==> config.mk <==
export PLATFORM = asap7
export DESIGN_NAME = student_iic_target
export DESIGN_NICKNAME = d
export VERILOG_FILES = /design/src/rtl/student_iic_target_pkg.sv /design/src/rtl/student_iic_sync_edge.sv /design/src/rtl/student_iic_target.sv
export SDC_FILE = /design/constraint.sdc
export NUM_CORES = 1
export LEC_CHECK = 0
export BUFFER_PORTS_ARGS = -buffer_cell BUFx2_ASAP7_75t_R
export CAP_MARGIN = 20
export CORE_MARGIN = 3
export CORE_UTILIZATION = 60
export CORNER = BC
export DETAILED_ROUTE_END_ITERATION = 8
export GPL_TIMING_DRIVEN = 0
export PLACE_DENSITY = 0.82
export SLEW_MARGIN = 20
export SYNTH_ARGS = -nofsm -noshare
export SYNTH_HDL_FRONTEND = slang
export SYNTH_SLANG_ARGS = --single-unit
==> constraint.sdc <==
# times in ps, capacitances in fF
create_clock -name clk_i -period 380 [get_ports clk_i]
set_input_delay 76 -clock clk_i [delete_from_list [all_inputs] [get_ports clk_i]]
set_output_delay 76 -clock clk_i [all_outputs]
set_load 3 [all_outputs]
==> src/rtl/student_iic_target_pkg.sv <==
// student_iic_target_pkg: shared state type and bus ACK levels for the I2C target
package student_iic_target_pkg;

    typedef enum logic [3:0] {
        IDLE,
        ADDR,
        ADDR_ACK,
        PTR,
        PTR_ACK,
        WDATA,
        WDATA_ACK,
        RDATA,
        RACK,
        WAIT_STOP
    } state_e;

    localparam logic ACK  = 1'b0;
    localparam logic NACK = 1'b1;

endpackage

==> src/rtl/student_iic_sync_edge.sv <==
// student_iic_sync_edge: 2-flop synchronizer plus edge-detect flop for one bus line
module student_iic_sync_edge (
    input  logic clk_i,
    input  logic rst_ni,
    input  logic d_i,
    output logic q_o,
    output logic rise_o,
    output logic fall_o
);

    logic [2:0] ff;

    always_ff @(posedge clk_i or negedge rst_ni) begin
        if (!rst_ni) ff <= 3'b111;
        else ff <= {ff[1:0], d_i};
    end

    assign q_o    = ff[1];
    assign rise_o = ff[1] & ~ff[2];
    assign fall_o = ~ff[1] & ff[2];

endmodule

==> src/rtl/student_iic_target.sv <==
// student_iic_target: I2C register-file target with an auto-incrementing pointer
module student_iic_target
    import student_iic_target_pkg::*;
#(
    parameter logic [6:0]  DevAddr  = 7'h50,
    parameter int unsigned PtrWidth = 4
) (
    input  logic                clk_i,
    input  logic                rst_ni,
    input  logic                scl_i,
    input  logic                sda_i,
    output logic                sda_oe_o,
    output logic                wr_valid_o,
    output logic [PtrWidth-1:0] wr_addr_o,
    output logic [7:0]          wr_data_o,
    output logic [PtrWidth-1:0] rd_addr_o,
    input  logic [7:0]          rd_data_i,
    output logic                busy_o
);

    logic scl_s, scl_rise, scl_fall;
    logic sda_s, sda_rise, sda_fall;

    student_iic_sync_edge u_scl (
        .clk_i (clk_i),
        .rst_ni(rst_ni),
        .d_i   (scl_i),
        .q_o   (scl_s),
        .rise_o(scl_rise),
        .fall_o(scl_fall)
    );

    student_iic_sync_edge u_sda (
        .clk_i (clk_i),
        .rst_ni(rst_ni),
        .d_i   (sda_i),
        .q_o   (sda_s),
        .rise_o(sda_rise),
        .fall_o(sda_fall)
    );

    state_e              state;
    logic [2:0]          bit_cnt;
    logic [6:0]          rx_sr;
    logic [7:0]          tx_sr;
    logic [PtrWidth-1:0] ptr;
    logic                rw;
    logic                start_det, stop_det, last_bit;
    logic [7:0]          rx_byte;

    assign start_det = scl_s & sda_fall;
    assign stop_det  = scl_s & sda_rise;
    assign last_bit  = (bit_cnt == 3'd7);
    assign rx_byte   = {rx_sr, sda_s};
    assign rd_addr_o = ptr;

    always_ff @(posedge clk_i or negedge rst_ni) begin
        if (!rst_ni) begin
            state      <= IDLE;
            bit_cnt    <= '0;
            rx_sr      <= '0;
            tx_sr      <= '0;
            ptr        <= '0;
            rw         <= 1'b0;
            sda_oe_o   <= 1'b0;
            wr_valid_o <= 1'b0;
            wr_addr_o  <= '0;
            wr_data_o  <= '0;
            busy_o     <= 1'b0;
        end else begin
            wr_valid_o <= 1'b0;
            if (stop_det) begin
                state    <= IDLE;
                sda_oe_o <= 1'b0;
                busy_o   <= 1'b0;
            end else if (start_det) begin
                state    <= ADDR;
                bit_cnt  <= '0;
                sda_oe_o <= 1'b0;
            end else begin
                case (state)
                    ADDR, PTR, WDATA: if (scl_rise) begin
                        rx_sr   <= rx_byte[6:0];
                        bit_cnt <= bit_cnt + 3'd1;
                        if (last_bit) begin
                            case (state)
                                ADDR: if (rx_byte[7:1] == DevAddr) begin
                                    state  <= ADDR_ACK;
                                    rw     <= rx_byte[0];
                                    busy_o <= 1'b1;
                                end else begin
                                    state  <= IDLE;
                                    busy_o <= 1'b0;
                                end
                                PTR: begin
                                    ptr   <= rx_byte[PtrWidth-1:0];
                                    state <= PTR_ACK;
                                end
                                default: begin
                                    wr_valid_o <= 1'b1;
                                    wr_addr_o  <= ptr;
                                    wr_data_o  <= rx_byte;
                                    state      <= WDATA_ACK;
                                end
                            endcase
                        end
                    end
                    // First fall drives the ACK, second fall ends the slot
                    ADDR_ACK, PTR_ACK, WDATA_ACK: if (scl_fall) begin
                        sda_oe_o <= ~sda_oe_o;
                        if (sda_oe_o) begin
                            case (state)
                                ADDR_ACK: if (rw) begin
                                    tx_sr    <= rd_data_i;
                                    sda_oe_o <= ~rd_data_i[7];
                                    state    <= RDATA;
                                end else begin
                                    state <= PTR;
                                end
                                PTR_ACK: state <= WDATA;
                                default: begin
                                    ptr   <= ptr + 1'b1;
                                    state <= WDATA;
                                end
                            endcase
                        end
                    end
                    RDATA: if (scl_rise) begin
                        bit_cnt <= bit_cnt + 3'd1;
                    end else if (scl_fall) begin
                        if (bit_cnt == 3'd0) begin
                            sda_oe_o <= 1'b0;
                            state    <= RACK;
                        end else begin
                            tx_sr    <= {tx_sr[6:0], 1'b0};
                            sda_oe_o <= ~tx_sr[6];
                        end
                    end
                    RACK: if (scl_rise) begin
                        if (sda_s == NACK) state <= WAIT_STOP;
                        else ptr <= ptr + 1'b1;
                    end else if (scl_fall) begin
                        tx_sr    <= rd_data_i;
                        sda_oe_o <= ~rd_data_i[7];
                        state    <= RDATA;
                    end
                    default: ;
                endcase
            end
        end
    end

endmodule

==> asap7_excerpts/config.mk <==
# Some lines of asap7/config.mk
# The design's config.mk overrides what is set with ?=.
export DONT_USE_CELLS          = *x1p*_ASAP7* *xp*_ASAP7*
export DONT_USE_CELLS          += SDF* ICG*
export PLACE_DENSITY ?= 0.60
export MIN_ROUTING_LAYER       ?= M2
export MIN_CLK_ROUTING_LAYER   ?= M4
export MAX_ROUTING_LAYER       ?= M7
==> asap7_excerpts/tech.lef <==
# Some lines of asap7/lef/asap7_tech_1x_201209.lef
LAYER M1
  TYPE ROUTING ;
  DIRECTION VERTICAL ;
  PITCH 0.036 ;
  WIDTH 0.018 ;
END M1
LAYER M2
  TYPE ROUTING ;
  DIRECTION HORIZONTAL ;
  WIDTH 0.018 ;
  PITCH 0.045 0.036 ;
END M2
LAYER M3
  TYPE ROUTING ;
  DIRECTION VERTICAL ;
  PITCH 0.036 ;
  WIDTH 0.018 ;
END M3
LAYER M4
  TYPE ROUTING ;
  DIRECTION HORIZONTAL ;
  PITCH 0.048 ;
  WIDTH 0.024 ;
END M4
LAYER M5
  TYPE ROUTING ;
  DIRECTION VERTICAL ;
  PITCH 0.048 ;
  WIDTH 0.024 ;
END M5
LAYER M6
  TYPE ROUTING ;
  DIRECTION HORIZONTAL ;
  PITCH 0.064 ;
  WIDTH 0.032 ;
END M6
LAYER M7
  TYPE ROUTING ;
  DIRECTION VERTICAL ;
  PITCH 0.064 ;
  WIDTH 0.032 ;
  TYPE ROUTING ;
  DIRECTION VERTICAL ;
END M7
# Some lines of asap7/lef/asap7sc7p5t_28_R_1x_220121a.lef
SITE asap7sc7p5t
  CLASS CORE ;
  SIZE 0.054 BY 0.270 ;
END asap7sc7p5t
==> asap7_excerpts/setRC.tcl <==
# Some lines of asap7/setRC.tcl
# kohm/um and fF/um, for estimates until the routed wires are extracted.
set_layer_rc -layer M2 -resistance 4.62311E-02 -capacitance 1.84542E-01
set_layer_rc -layer M3 -resistance 3.63251E-02 -capacitance 1.53955E-01
set_layer_rc -layer M4 -resistance 2.03083E-02 -capacitance 1.89434E-01
set_layer_rc -layer M5 -resistance 1.93005E-02 -capacitance 1.71593E-01
set_layer_rc -layer M6 -resistance 1.18619E-02 -capacitance 1.76146E-01
set_layer_rc -layer M7 -resistance 1.25311E-02 -capacitance 1.47030E-01
set_wire_rc -signal -resistance 3.23151E-02 -capacitance 1.73323E-01
set_wire_rc -clock -resistance 5.13971E-02 -capacitance 1.44549E-01
==> asap7_excerpts/cells.lib <==
/* Excerpt of the cell library that the flow read, with its values unchanged. It holds, for a
   selection of cell families, the type with the most total area after synthesis. Some cells of the
   worst setup path after layout are included. Some of that path's arcs have their delay table, with
   only the index points near the path's slews and loads. All files have the units and conditions of
   the first. Everything else is left out. */
/* asap7/lib/NLDM/asap7sc7p5t_AO_RVT_FF_nldm_211120.lib.gz */
library (asap7sc7p5t_AO_RVT_FF_nldm_211120) {
  delay_model : table_lookup;
  capacitive_load_unit (1,ff);
  leakage_power_unit : "1pW";
  time_unit : "1ps";
  voltage_unit : "1V";
  nom_temperature : 0;
  nom_voltage : 0.77;
  operating_conditions (PVT_0P77V_0C) {
    process : 1;
    temperature : 0;
    voltage : 0.77;
  }
  cell (AO21x1_ASAP7_75t_R) {
    area : 0.08748;
    leakage_power () {
      value : 82.0151;
    }
    pin (Y) {
      direction : output;
      function : "(A1 * A2) + (B)";
    }
    pin (A1) {
      direction : input;
      capacitance : 0.620008;
    }
    pin (A2) {
      direction : input;
      capacitance : 0.634173;
    }
    pin (B) {
      direction : input;
      capacitance : 0.634463;
    }
  }
}
/* asap7/lib/NLDM/asap7sc7p5t_INVBUF_RVT_FF_nldm_220122.lib.gz */
library (asap7sc7p5t_INVBUF_RVT_FF_nldm_211120) {
  lu_table_template (delay_template_7x7_x1) {
    variable_1 : input_net_transition;
    variable_2 : total_output_net_capacitance;
  }
  cell (BUFx4f_ASAP7_75t_R) {
    area : 0.11664;
    pin (Y) {
      direction : output;
      function : "A";
      timing () {
        related_pin : "A";
        timing_sense : positive_unate;
        timing_type : combinational;
        cell_rise (delay_template_7x7_x1) {
          index_1 ("10, 20, 40, 80");
          index_2 ("2.88, 5.76, 11.52");
          values ( \
            "13.8758, 16.171, 20.2855", \
            "16.5135, 18.815, 22.9114", \
            "20.0382, 22.4149, 26.6022", \
            "24.6329, 27.1057, 31.3138" \
          );
        }
      }
    }
    pin (A) {
      direction : input;
      capacitance : 1.08995;
    }
  }
  cell (INVx1_ASAP7_75t_R) {
    area : 0.04374;
    leakage_power () {
      value : 32.6162;
    }
    pin (Y) {
      direction : output;
      function : "!A";
      timing () {
        related_pin : "A";
        timing_sense : negative_unate;
        timing_type : combinational;
        cell_fall (delay_template_7x7_x1) {
          index_1 ("40, 80");
          index_2 ("2.88, 5.76");
          values ( \
            "18.6943, 27.2499", \
            "24.021, 35.6269" \
          );
        }
      }
    }
    pin (A) {
      direction : input;
      capacitance : 0.683716;
    }
  }
}
/* asap7/lib/NLDM/asap7sc7p5t_OA_RVT_FF_nldm_211120.lib.gz */
library (asap7sc7p5t_OA_RVT_FF_nldm_211120) {
  cell (OA21x2_ASAP7_75t_R) {
    area : 0.10206;
    leakage_power () {
      value : 118.393;
    }
    pin (Y) {
      direction : output;
      function : "(A1 * B) + (A2 * B)";
    }
    pin (A1) {
      direction : input;
      capacitance : 0.618357;
    }
    pin (A2) {
      direction : input;
      capacitance : 0.64849;
    }
    pin (B) {
      direction : input;
      capacitance : 0.636321;
    }
  }
}
/* asap7/lib/NLDM/asap7sc7p5t_SIMPLE_RVT_FF_nldm_211120.lib.gz */
library (asap7sc7p5t_SIMPLE_RVT_FF_nldm_250407) {
  lu_table_template (delay_template_7x7) {
    variable_1 : input_net_transition;
    variable_2 : total_output_net_capacitance;
  }
  cell (NAND2x1_ASAP7_75t_R) {
    area : 0.08748;
    cell_leakage_power : 73.0228;
    leakage_power () {
      value : 73.0228;
    }
    pin (Y) {
      direction : output;
      function : "(!A) + (!B)";
    }
    pin (A) {
      direction : input;
      capacitance : 1.07898;
    }
    pin (B) {
      direction : input;
      capacitance : 1.08055;
    }
  }
  cell (NOR3x2_ASAP7_75t_R) {
    area : 0.2916;
    pin (Y) {
      direction : output;
      function : "(!A * !B * !C)";
      timing () {
        related_pin : "A";
        timing_sense : negative_unate;
        timing_type : combinational;
        cell_rise (delay_template_7x7) {
          index_1 ("20, 40");
          index_2 ("5.76, 11.52, 23.04");
          values ( \
            "16.9854, 24.6814, 39.8538", \
            "21.2357, 30.4601, 45.8473" \
          );
        }
      }
    }
    pin (A) {
      direction : input;
      capacitance : 2.90047;
    }
    pin (B) {
      direction : input;
      capacitance : 2.83544;
    }
    pin (C) {
      direction : input;
      capacitance : 2.63188;
    }
  }
  cell (OR3x1_ASAP7_75t_R) {
    area : 0.08748;
    pin (Y) {
      direction : output;
      function : "(A) + (B) + (C)";
      timing () {
        related_pin : "C";
        timing_sense : positive_unate;
        timing_type : combinational;
        cell_fall (delay_template_7x7) {
          index_1 ("5, 10, 20");
          index_2 ("0.72, 1.44, 2.88");
          values ( \
            "19.7481, 22.3152, 26.5745", \
            "20.6325, 23.1986, 27.4568", \
            "22.3352, 24.8895, 29.1497" \
          );
        }
      }
    }
    pin (A) {
      direction : input;
      capacitance : 0.653695;
    }
    pin (B) {
      direction : input;
      capacitance : 0.613187;
    }
    pin (C) {
      direction : input;
      capacitance : 0.646268;
    }
  }
}
/* asap7/lib/NLDM/asap7sc7p5t_SEQ_RVT_FF_nldm_220123.lib */
library (asap7sc7p5t_SEQ_RVT_FF_nldm_220123) {
  lu_table_template (delay_template_7x7) {
    variable_1 : input_net_transition;
    variable_2 : total_output_net_capacitance;
  }
  cell (DFFASRHQNx1_ASAP7_75t_R) {
    area : 0.37908;
    leakage_power () {
      value : 190.671;
    }
    pin (QN) {
      direction : output;
      function : "IQN";
      timing () {
        related_pin : "CLK";
        timing_sense : non_unate;
        timing_type : rising_edge;
        cell_rise (delay_template_7x7) {
          index_1 ("10, 20, 40");
          index_2 ("2.88, 5.76, 11.52");
          values ( \
            "47.8334, 57.5094, 74.0094", \
            "50.5411, 60.2201, 76.7139", \
            "54.4694, 64.1477, 80.6348" \
          );
        }
      }
    }
    pin (CLK) {
      direction : input;
      capacitance : 0.503152;
    }
    pin (D) {
      direction : input;
      capacitance : 0.623429;
    }
    pin (RESETN) {
      direction : input;
      capacitance : 0.802909;
    }
    pin (SETN) {
      direction : input;
      capacitance : 1.16446;
    }
    ff (IQN,IQNN) {
      clear : "!SETN";
      clocked_on : "CLK";
      next_state : "!D";
      preset : "!RESETN";
    }
  }
}
# == After elaboration in Yosys (flattened, before gate mapping) ==
# Cells that the tools add are included.
# word_totals
memories,0
wordCells,157
in_bits,12
register_bits,47
ram_bits,0
out_inout_bits,19
latch_bits,0
rom_bits,0
# classes
reduce_logical,25
n_shift,0
add_sub_neg,2
div_mod_pow,0
magnitude_cmp,0
n_eq_ne,37
mul,0
bitwise_logic,16
muxes,64
# op_table
operator,count
$mux W4,21
$mux W7,9
$ne A4 B4 Y1 const B,9
$ne A2 B2 Y1 const B,15
$mux W1,24
$pmux W7 S3,1
$eq A4 B3 Y1 const B,4
$pmux W4 S4,1
$mux W3,4
$pmux W4 S3,1
$reduce_and A12 Y1,1
$reduce_and A6 Y1,2
$reduce_bool A2 Y1,6
$reduce_and A11 Y1,1
$not A1 Y1,10
$reduce_and A10 Y1,1
$eq A4 B2 Y1 const B,2
$pmux W4 S2,1
$eq A7 B7 Y1 const B,1
$reduce_and A7 Y1,1
$and A1 B1 Y1,6
$reduce_bool A3 Y1,2
$reduce_bool A6 Y1,1
$reduce_or A3 Y1,2
17 further kinds,18

# == Logic depth before layout (Yosys ltp) ==
# depth
ltp_word,8
mapped_depth,10
mapped_depth_nobuf,6

# == Cells and area by module ==
# A second synthesis with hierarchy kept.
# hier_totals
cells_unflattened,279
hier_area_um2,39.337
# by_module_without_submodules
module,cells_each,seq_area_each_um2,area_per_inst_um2,n_inst
student_iic_target,263,15.542,36.246,1
student_iic_sync_edge,8,1.137,1.545,2

# == Worst setup path before layout ==
# No wires, ideal clock.
# synth_path
path_type,register to register
from,register u_scl.ff[2]
to,register wr_addr_o[0]
t_required_ps,365.3
setup_time_ps,14.7
path_slack_ps,162.4
arrival_ps,203.0
n_path_buf,2
stages_incl_launch_ff,8
period_less_slack_ps,217.6
path_cell_list,DFFASRHQNx1 -> INVx1 -> OR4x1 -> OR3x1 -> BUFx3 -> NOR3x2 -> BUFx4f -> OA21x2
# synth_via
elab_chain_cells,3
# synth_rtl
item,line_no,source
from (decl),student_iic_sync_edge.sv:11,logic [2:0] ff;
from (signal assigned),student_iic_sync_edge.sv:15,"else ff <= {ff[1:0], d_i};"
$not A1 Y1,student_iic_sync_edge.sv:19,assign rise_o = ff[1] & ~ff[2];
$and A1 B1 Y1,student_iic_sync_edge.sv:19,
$reduce_and A6 Y1 (no source line),-,
to (signal assigned),student_iic_target.sv:101,wr_addr_o <= ptr;
to (decl),student_iic_target.sv:14,"output logic [PtrWidth-1:0] wr_addr_o,"
# No other way between the ends.
# A chain may end at the register's enable or synchronous reset.

# == Worst setup path after layout ==
# layout_path
from,register u_scl.ff[2]
to,register wr_data_o[0]
# layout_via
elab_chain_cells,3
# layout_rtl
item,line_no,source
$not A1 Y1,student_iic_sync_edge.sv:19,
$and A1 B1 Y1,student_iic_sync_edge.sv:19,
$reduce_and A6 Y1 (no source line),-,
to (signal assigned),student_iic_target.sv:102,wr_data_o <= rx_byte;
to (decl),student_iic_target.sv:15,"output logic [7:0] wr_data_o,"
# No other way between the ends.

# == Cells and area after synthesis, for the excerpt's cell types ==
# synth_cells_by_type
cell_type,count,total_area_um2
DFFASRHQNx1,47,17.817
OA21x2,35,3.572
NAND2x1,36,3.149
AO21x1,19,1.662
INVx1,34,1.487
OR3x1,13,1.137
NOR3x2,1,0.292
BUFx4f,1,0.117
other types (26),102,11.431
total,288,40.664

# == Cell delays on the worst setup path of the routed design ==
# Loads are pin plus wire capacitance. Wire resistance can move a delay away from a plain table lookup.
# layout_launch
path_type,register to register
launch_clock_arrival_ps,42.1
# layout_arcs
cell_type,arc,edges,wire_delay_in_ps,input_slew_ps,load_cap_fF,cell_delay_ps
DFFASRHQNx1,CLK->QN,rise->rise,0.0,34.7,5.62,62.4
INVx1,A->Y,rise->fall,0.5,44.1,4.65,24.5
OR4x1,D->Y,fall->fall,0.4,33.8,2.31,35.1
OR3x1,C->Y,fall->fall,0.2,18.8,0.74,22.2
BUFx3,A->Y,fall->fall,0.1,9.1,9.72,20.5
NOR3x2,A->Y,fall->rise,0.7,20.9,8.64,20.6
BUFx4f,A->Y,rise->rise,1.1,34.8,8.55,23.0
OA21x2,A2->Y,rise->rise,1.0,17.6,0.81,17.5
# layout_path_end
arrival_ps,271.9
t_required_ps,409.5
path_slack_ps,137.6

==> impl_metrics.toml <==
[status]
status = "completed"

[worst_setup_path]
worstSetupPathType = "register to register"
cp.arrival_ps = 272
critPathMaxFanout = 10
startpoint_type = "register"
crit_required_ps = 410
worstRegToRegCells = 7
endpoint_kind = "register"

[clocking]
cts_tree = "built"
postCtsSetupBuffers = 0
cts_max_level = 2
cts_made_buffers = 5
cts_num_sinks = 47
clock_latency_ps = 43
root_buffer = "BUFx2"
post_cts_resized = 0
holdBufCountCts = 0
clkTransAtPathRegs_ps = 35
clk_path_buf_depth = 2

[placed_design]
place_inst = 422
dp_slack_ps = 147
port-buffer-count = 30
gp_congestion = 0.589
dp.final_hpwl_um = 592

[timing]
hold_viol_final = 0
fin_setup_tns_ps = 0
max_freq_ghz = 4.13
finalSetupViolations = 0
max-slew-margin-rel = 0.499
drv_slew = 0
whs_ps = 28.8
period_share = 0.638
setup_slack_ps = 138
min_period_ps = 242
rsz0062_at_grt = "false"
clock_skew_ps = 4.60
tightest_slew_ps = 160

[floorplan]
rows = 29
die_y_um = 14.2
initial_core_util = 0.633
chipWidth_um = 14.2
coreArea_um2 = 64.3
die_area_um2 = 203
ios = 31

[power_and_ir_drop]
internal-power_mw = 0.478
switching_power_mw = 0.353
p_sw_frac = 0.425
p_clk_frac = 0.131
power.share.combinational = 0.517
powerDensity_mw_per_mm2 = 17500
leakage_nw = 24.3
p_seq_frac = 0.352
ir_worst_vdd_mv = 4.61
power_mw = 0.832

[layout]
filler_cell_count = 343
diodes = 0
final_cells = 430
regArea_um2 = 17.8
multi_input_area_um2 = 19.6
nets = 383
drive_gt1_frac = 0.331
syn2layout_area_growth_pct = 17.0

[logic_synthesis]
synth-compound-area-share = 0.255
synth_seq_area_share = 0.438
synthXorXnorAreaFrac = 0.00430
synth_comb_area_leader = "compound AO/OA/AOI/OAI gates"
synth-simple-area-share = 0.223
synthCells = 288
synth_warnings = 1
ys_types = 34
syn_area_um2 = 40.7
synth-adder-area-share = 0
ys_ff_latch = 47
avgSynthCellArea_um2 = 0.141

[drt]
drt_first_pass_iters = 4
routedWlPerCell_um = 1.80
finalWirelength_um = 774
first_iter_violations = 113
detail-route-antenna-nets = 0
vias = 2865
drc = 0
viasPerCell = 6.66

[global_routing]
grt_util_all_layers = 0.0473
grt_max_degree = 48
grt_overflow = 0
grt_pass1_wl_um = 1270
grt_pass1_vias = 2637

[worst_hold_path]
min_path_type = "input port to register"
min_path_cells = 1

[job]
cap_violations = 0
## flip-flops by register name (all words and copies together), names as in the netlist, 3 cells and up
| register | flops |
|---|---|
| rx_sr | 7 |
| wr_data_o | 8 |
| bit_cnt | 3 |
| tx_sr | 7 |
| u_sda.ff | 3 |
| state | 4 |
| u_scl.ff | 3 |
| rd_addr_o | 4 |
| wr_addr_o | 4 |
## logic make-up after synthesis
group / count (synthesis)
and+or+nand+nor: 97
other: 1
DFF: 47
AOI/OAI and AO/OA: 92
buffers and inverters: 50
xor gates and xnor gates: 1
## cell type report
| class | instances | area share |
|---|---|---|
| timing repair buffer | 30 | 0.0460 |
| clock inverter | 2 | 0.00889 |
| inverter | 35 | 0.0328 |
| clock buffer | 6 | 0.0126 |
| tie | 47 | 0.0432 |
| sequential | 47 | 0.375 |
| buffer | 15 | 0.0343 |
| multi-input combinational | 190 | 0.412 |
| tap | 58 | 0.0356 |
## metal layers
layer  vias up  wire (um)  track usage
M7           -          0            0
M2        1556        272        0.107
M1        1090          -            -
M6           0          0            0
M5           0         27       0.0139
M4          38         95       0.0180
M3         181        378       0.0915
## path summary, 6_finish.rpt
kind | startpoint | to | slack, ps
setup / recovery | u_scl.ff[2]$_DFF_PN1_ | wr_data_o[0]$_DFFE_PN0P_ | 138
hold / removal | sda_i | u_sda.ff[0]$_DFF_PN1_ | 29
setup reg to reg | u_scl.ff[2]$_DFF_PN1_ | wr_data_o[0]$_DFFE_PN0P_ | 138
hold reg to reg | u_scl.ff[0]$_DFF_PN1_ | u_scl.ff[1]$_DFF_PN1_ | 32
max in group asynchronous | rst_ni | u_sda.ff[2]$_DFF_PN1_ | 254
min in group asynchronous | rst_ni | state[2]$_DFFE_PN0P_ | 58
## metrics by stage
stage	area (um^2)	utilization
global route	47.6	0.740
finish	47.6	0.740
global placement	46.6	0.724
floorplan	42.7	-
CTS	47.6	0.740
detailed placement	46.6	0.724
## power groups by stage
stage	clock [mW]	sequential (mW)	combinational, mW
final	0.109	0.293	0.430
after global routing	0.114	0.297	0.449
after CTS	0.110	0.293	0.429
after detailed placement	0	0.298	0.427
after global placement	0	0.297	0.426
after floorplan	0	0.290	0.376
## critical path, cell delays in order, from the launching register on
cell         delay [ps]
DFFASRHQNx1          62
INVx1                24
OR4x1                35
OR3x1                22
BUFx3                20
NOR3x2               21
BUFx4f               23
OA21x2               18
## cells in the final DEF (no fill, tap or decap), types with 2 or more instances in the layout
cell and count:
BUFx6f 6, BUFx2 39, OA211x2 8, AO21x1 19, AND3x1 7, AND4x1 3, AOI221x1 2, OAI21x1 5
AND2x4 2, OR4x1 5, AO221x1 2, AO32x1 2, DFFASRHQNx1 47, OA21x2 35, BUFx3 4, AND2x2 11
NAND2x2 2, OR2x2 5, INVx1 34, TIEHIx1 47, OR3x1 13, AOI21x1 9, NOR2x1 11, NAND2x1 36
OAI22x1 6
## cells in the mapped netlist (all sizes together)
cell type | instances | area (um^2)
AND2 | 13 | 1.25
AND3 | 8 | 0.714
AND4 | 3 | 0.306
AO21 | 19 | 1.66
AO22 | 1 | 0.146
AO221 | 2 | 0.292
AO222 | 1 | 0.175
AO31 | 1 | 0.233
AO32 | 2 | 0.233
AOI21 | 9 | 1.05
AOI221 | 2 | 0.408
BUF | 15 | 1.63
DFFASRHQN | 47 | 17.8
INV | 35 | 1.56
NAND2 | 38 | 3.44
NOR2 | 11 | 0.962
NOR3 | 1 | 0.292
OA21 | 35 | 3.57
OA211 | 8 | 0.933
OA31 | 1 | 0.219
OAI21 | 5 | 0.583
OAI22 | 6 | 0.875
OR2 | 5 | 0.437
OR3 | 13 | 1.14
OR4 | 5 | 0.510
TIEHI | 1 | 0.0437
XOR2 | 1 | 0.175
No activity file was read; power rests on OpenSTA's default activity.
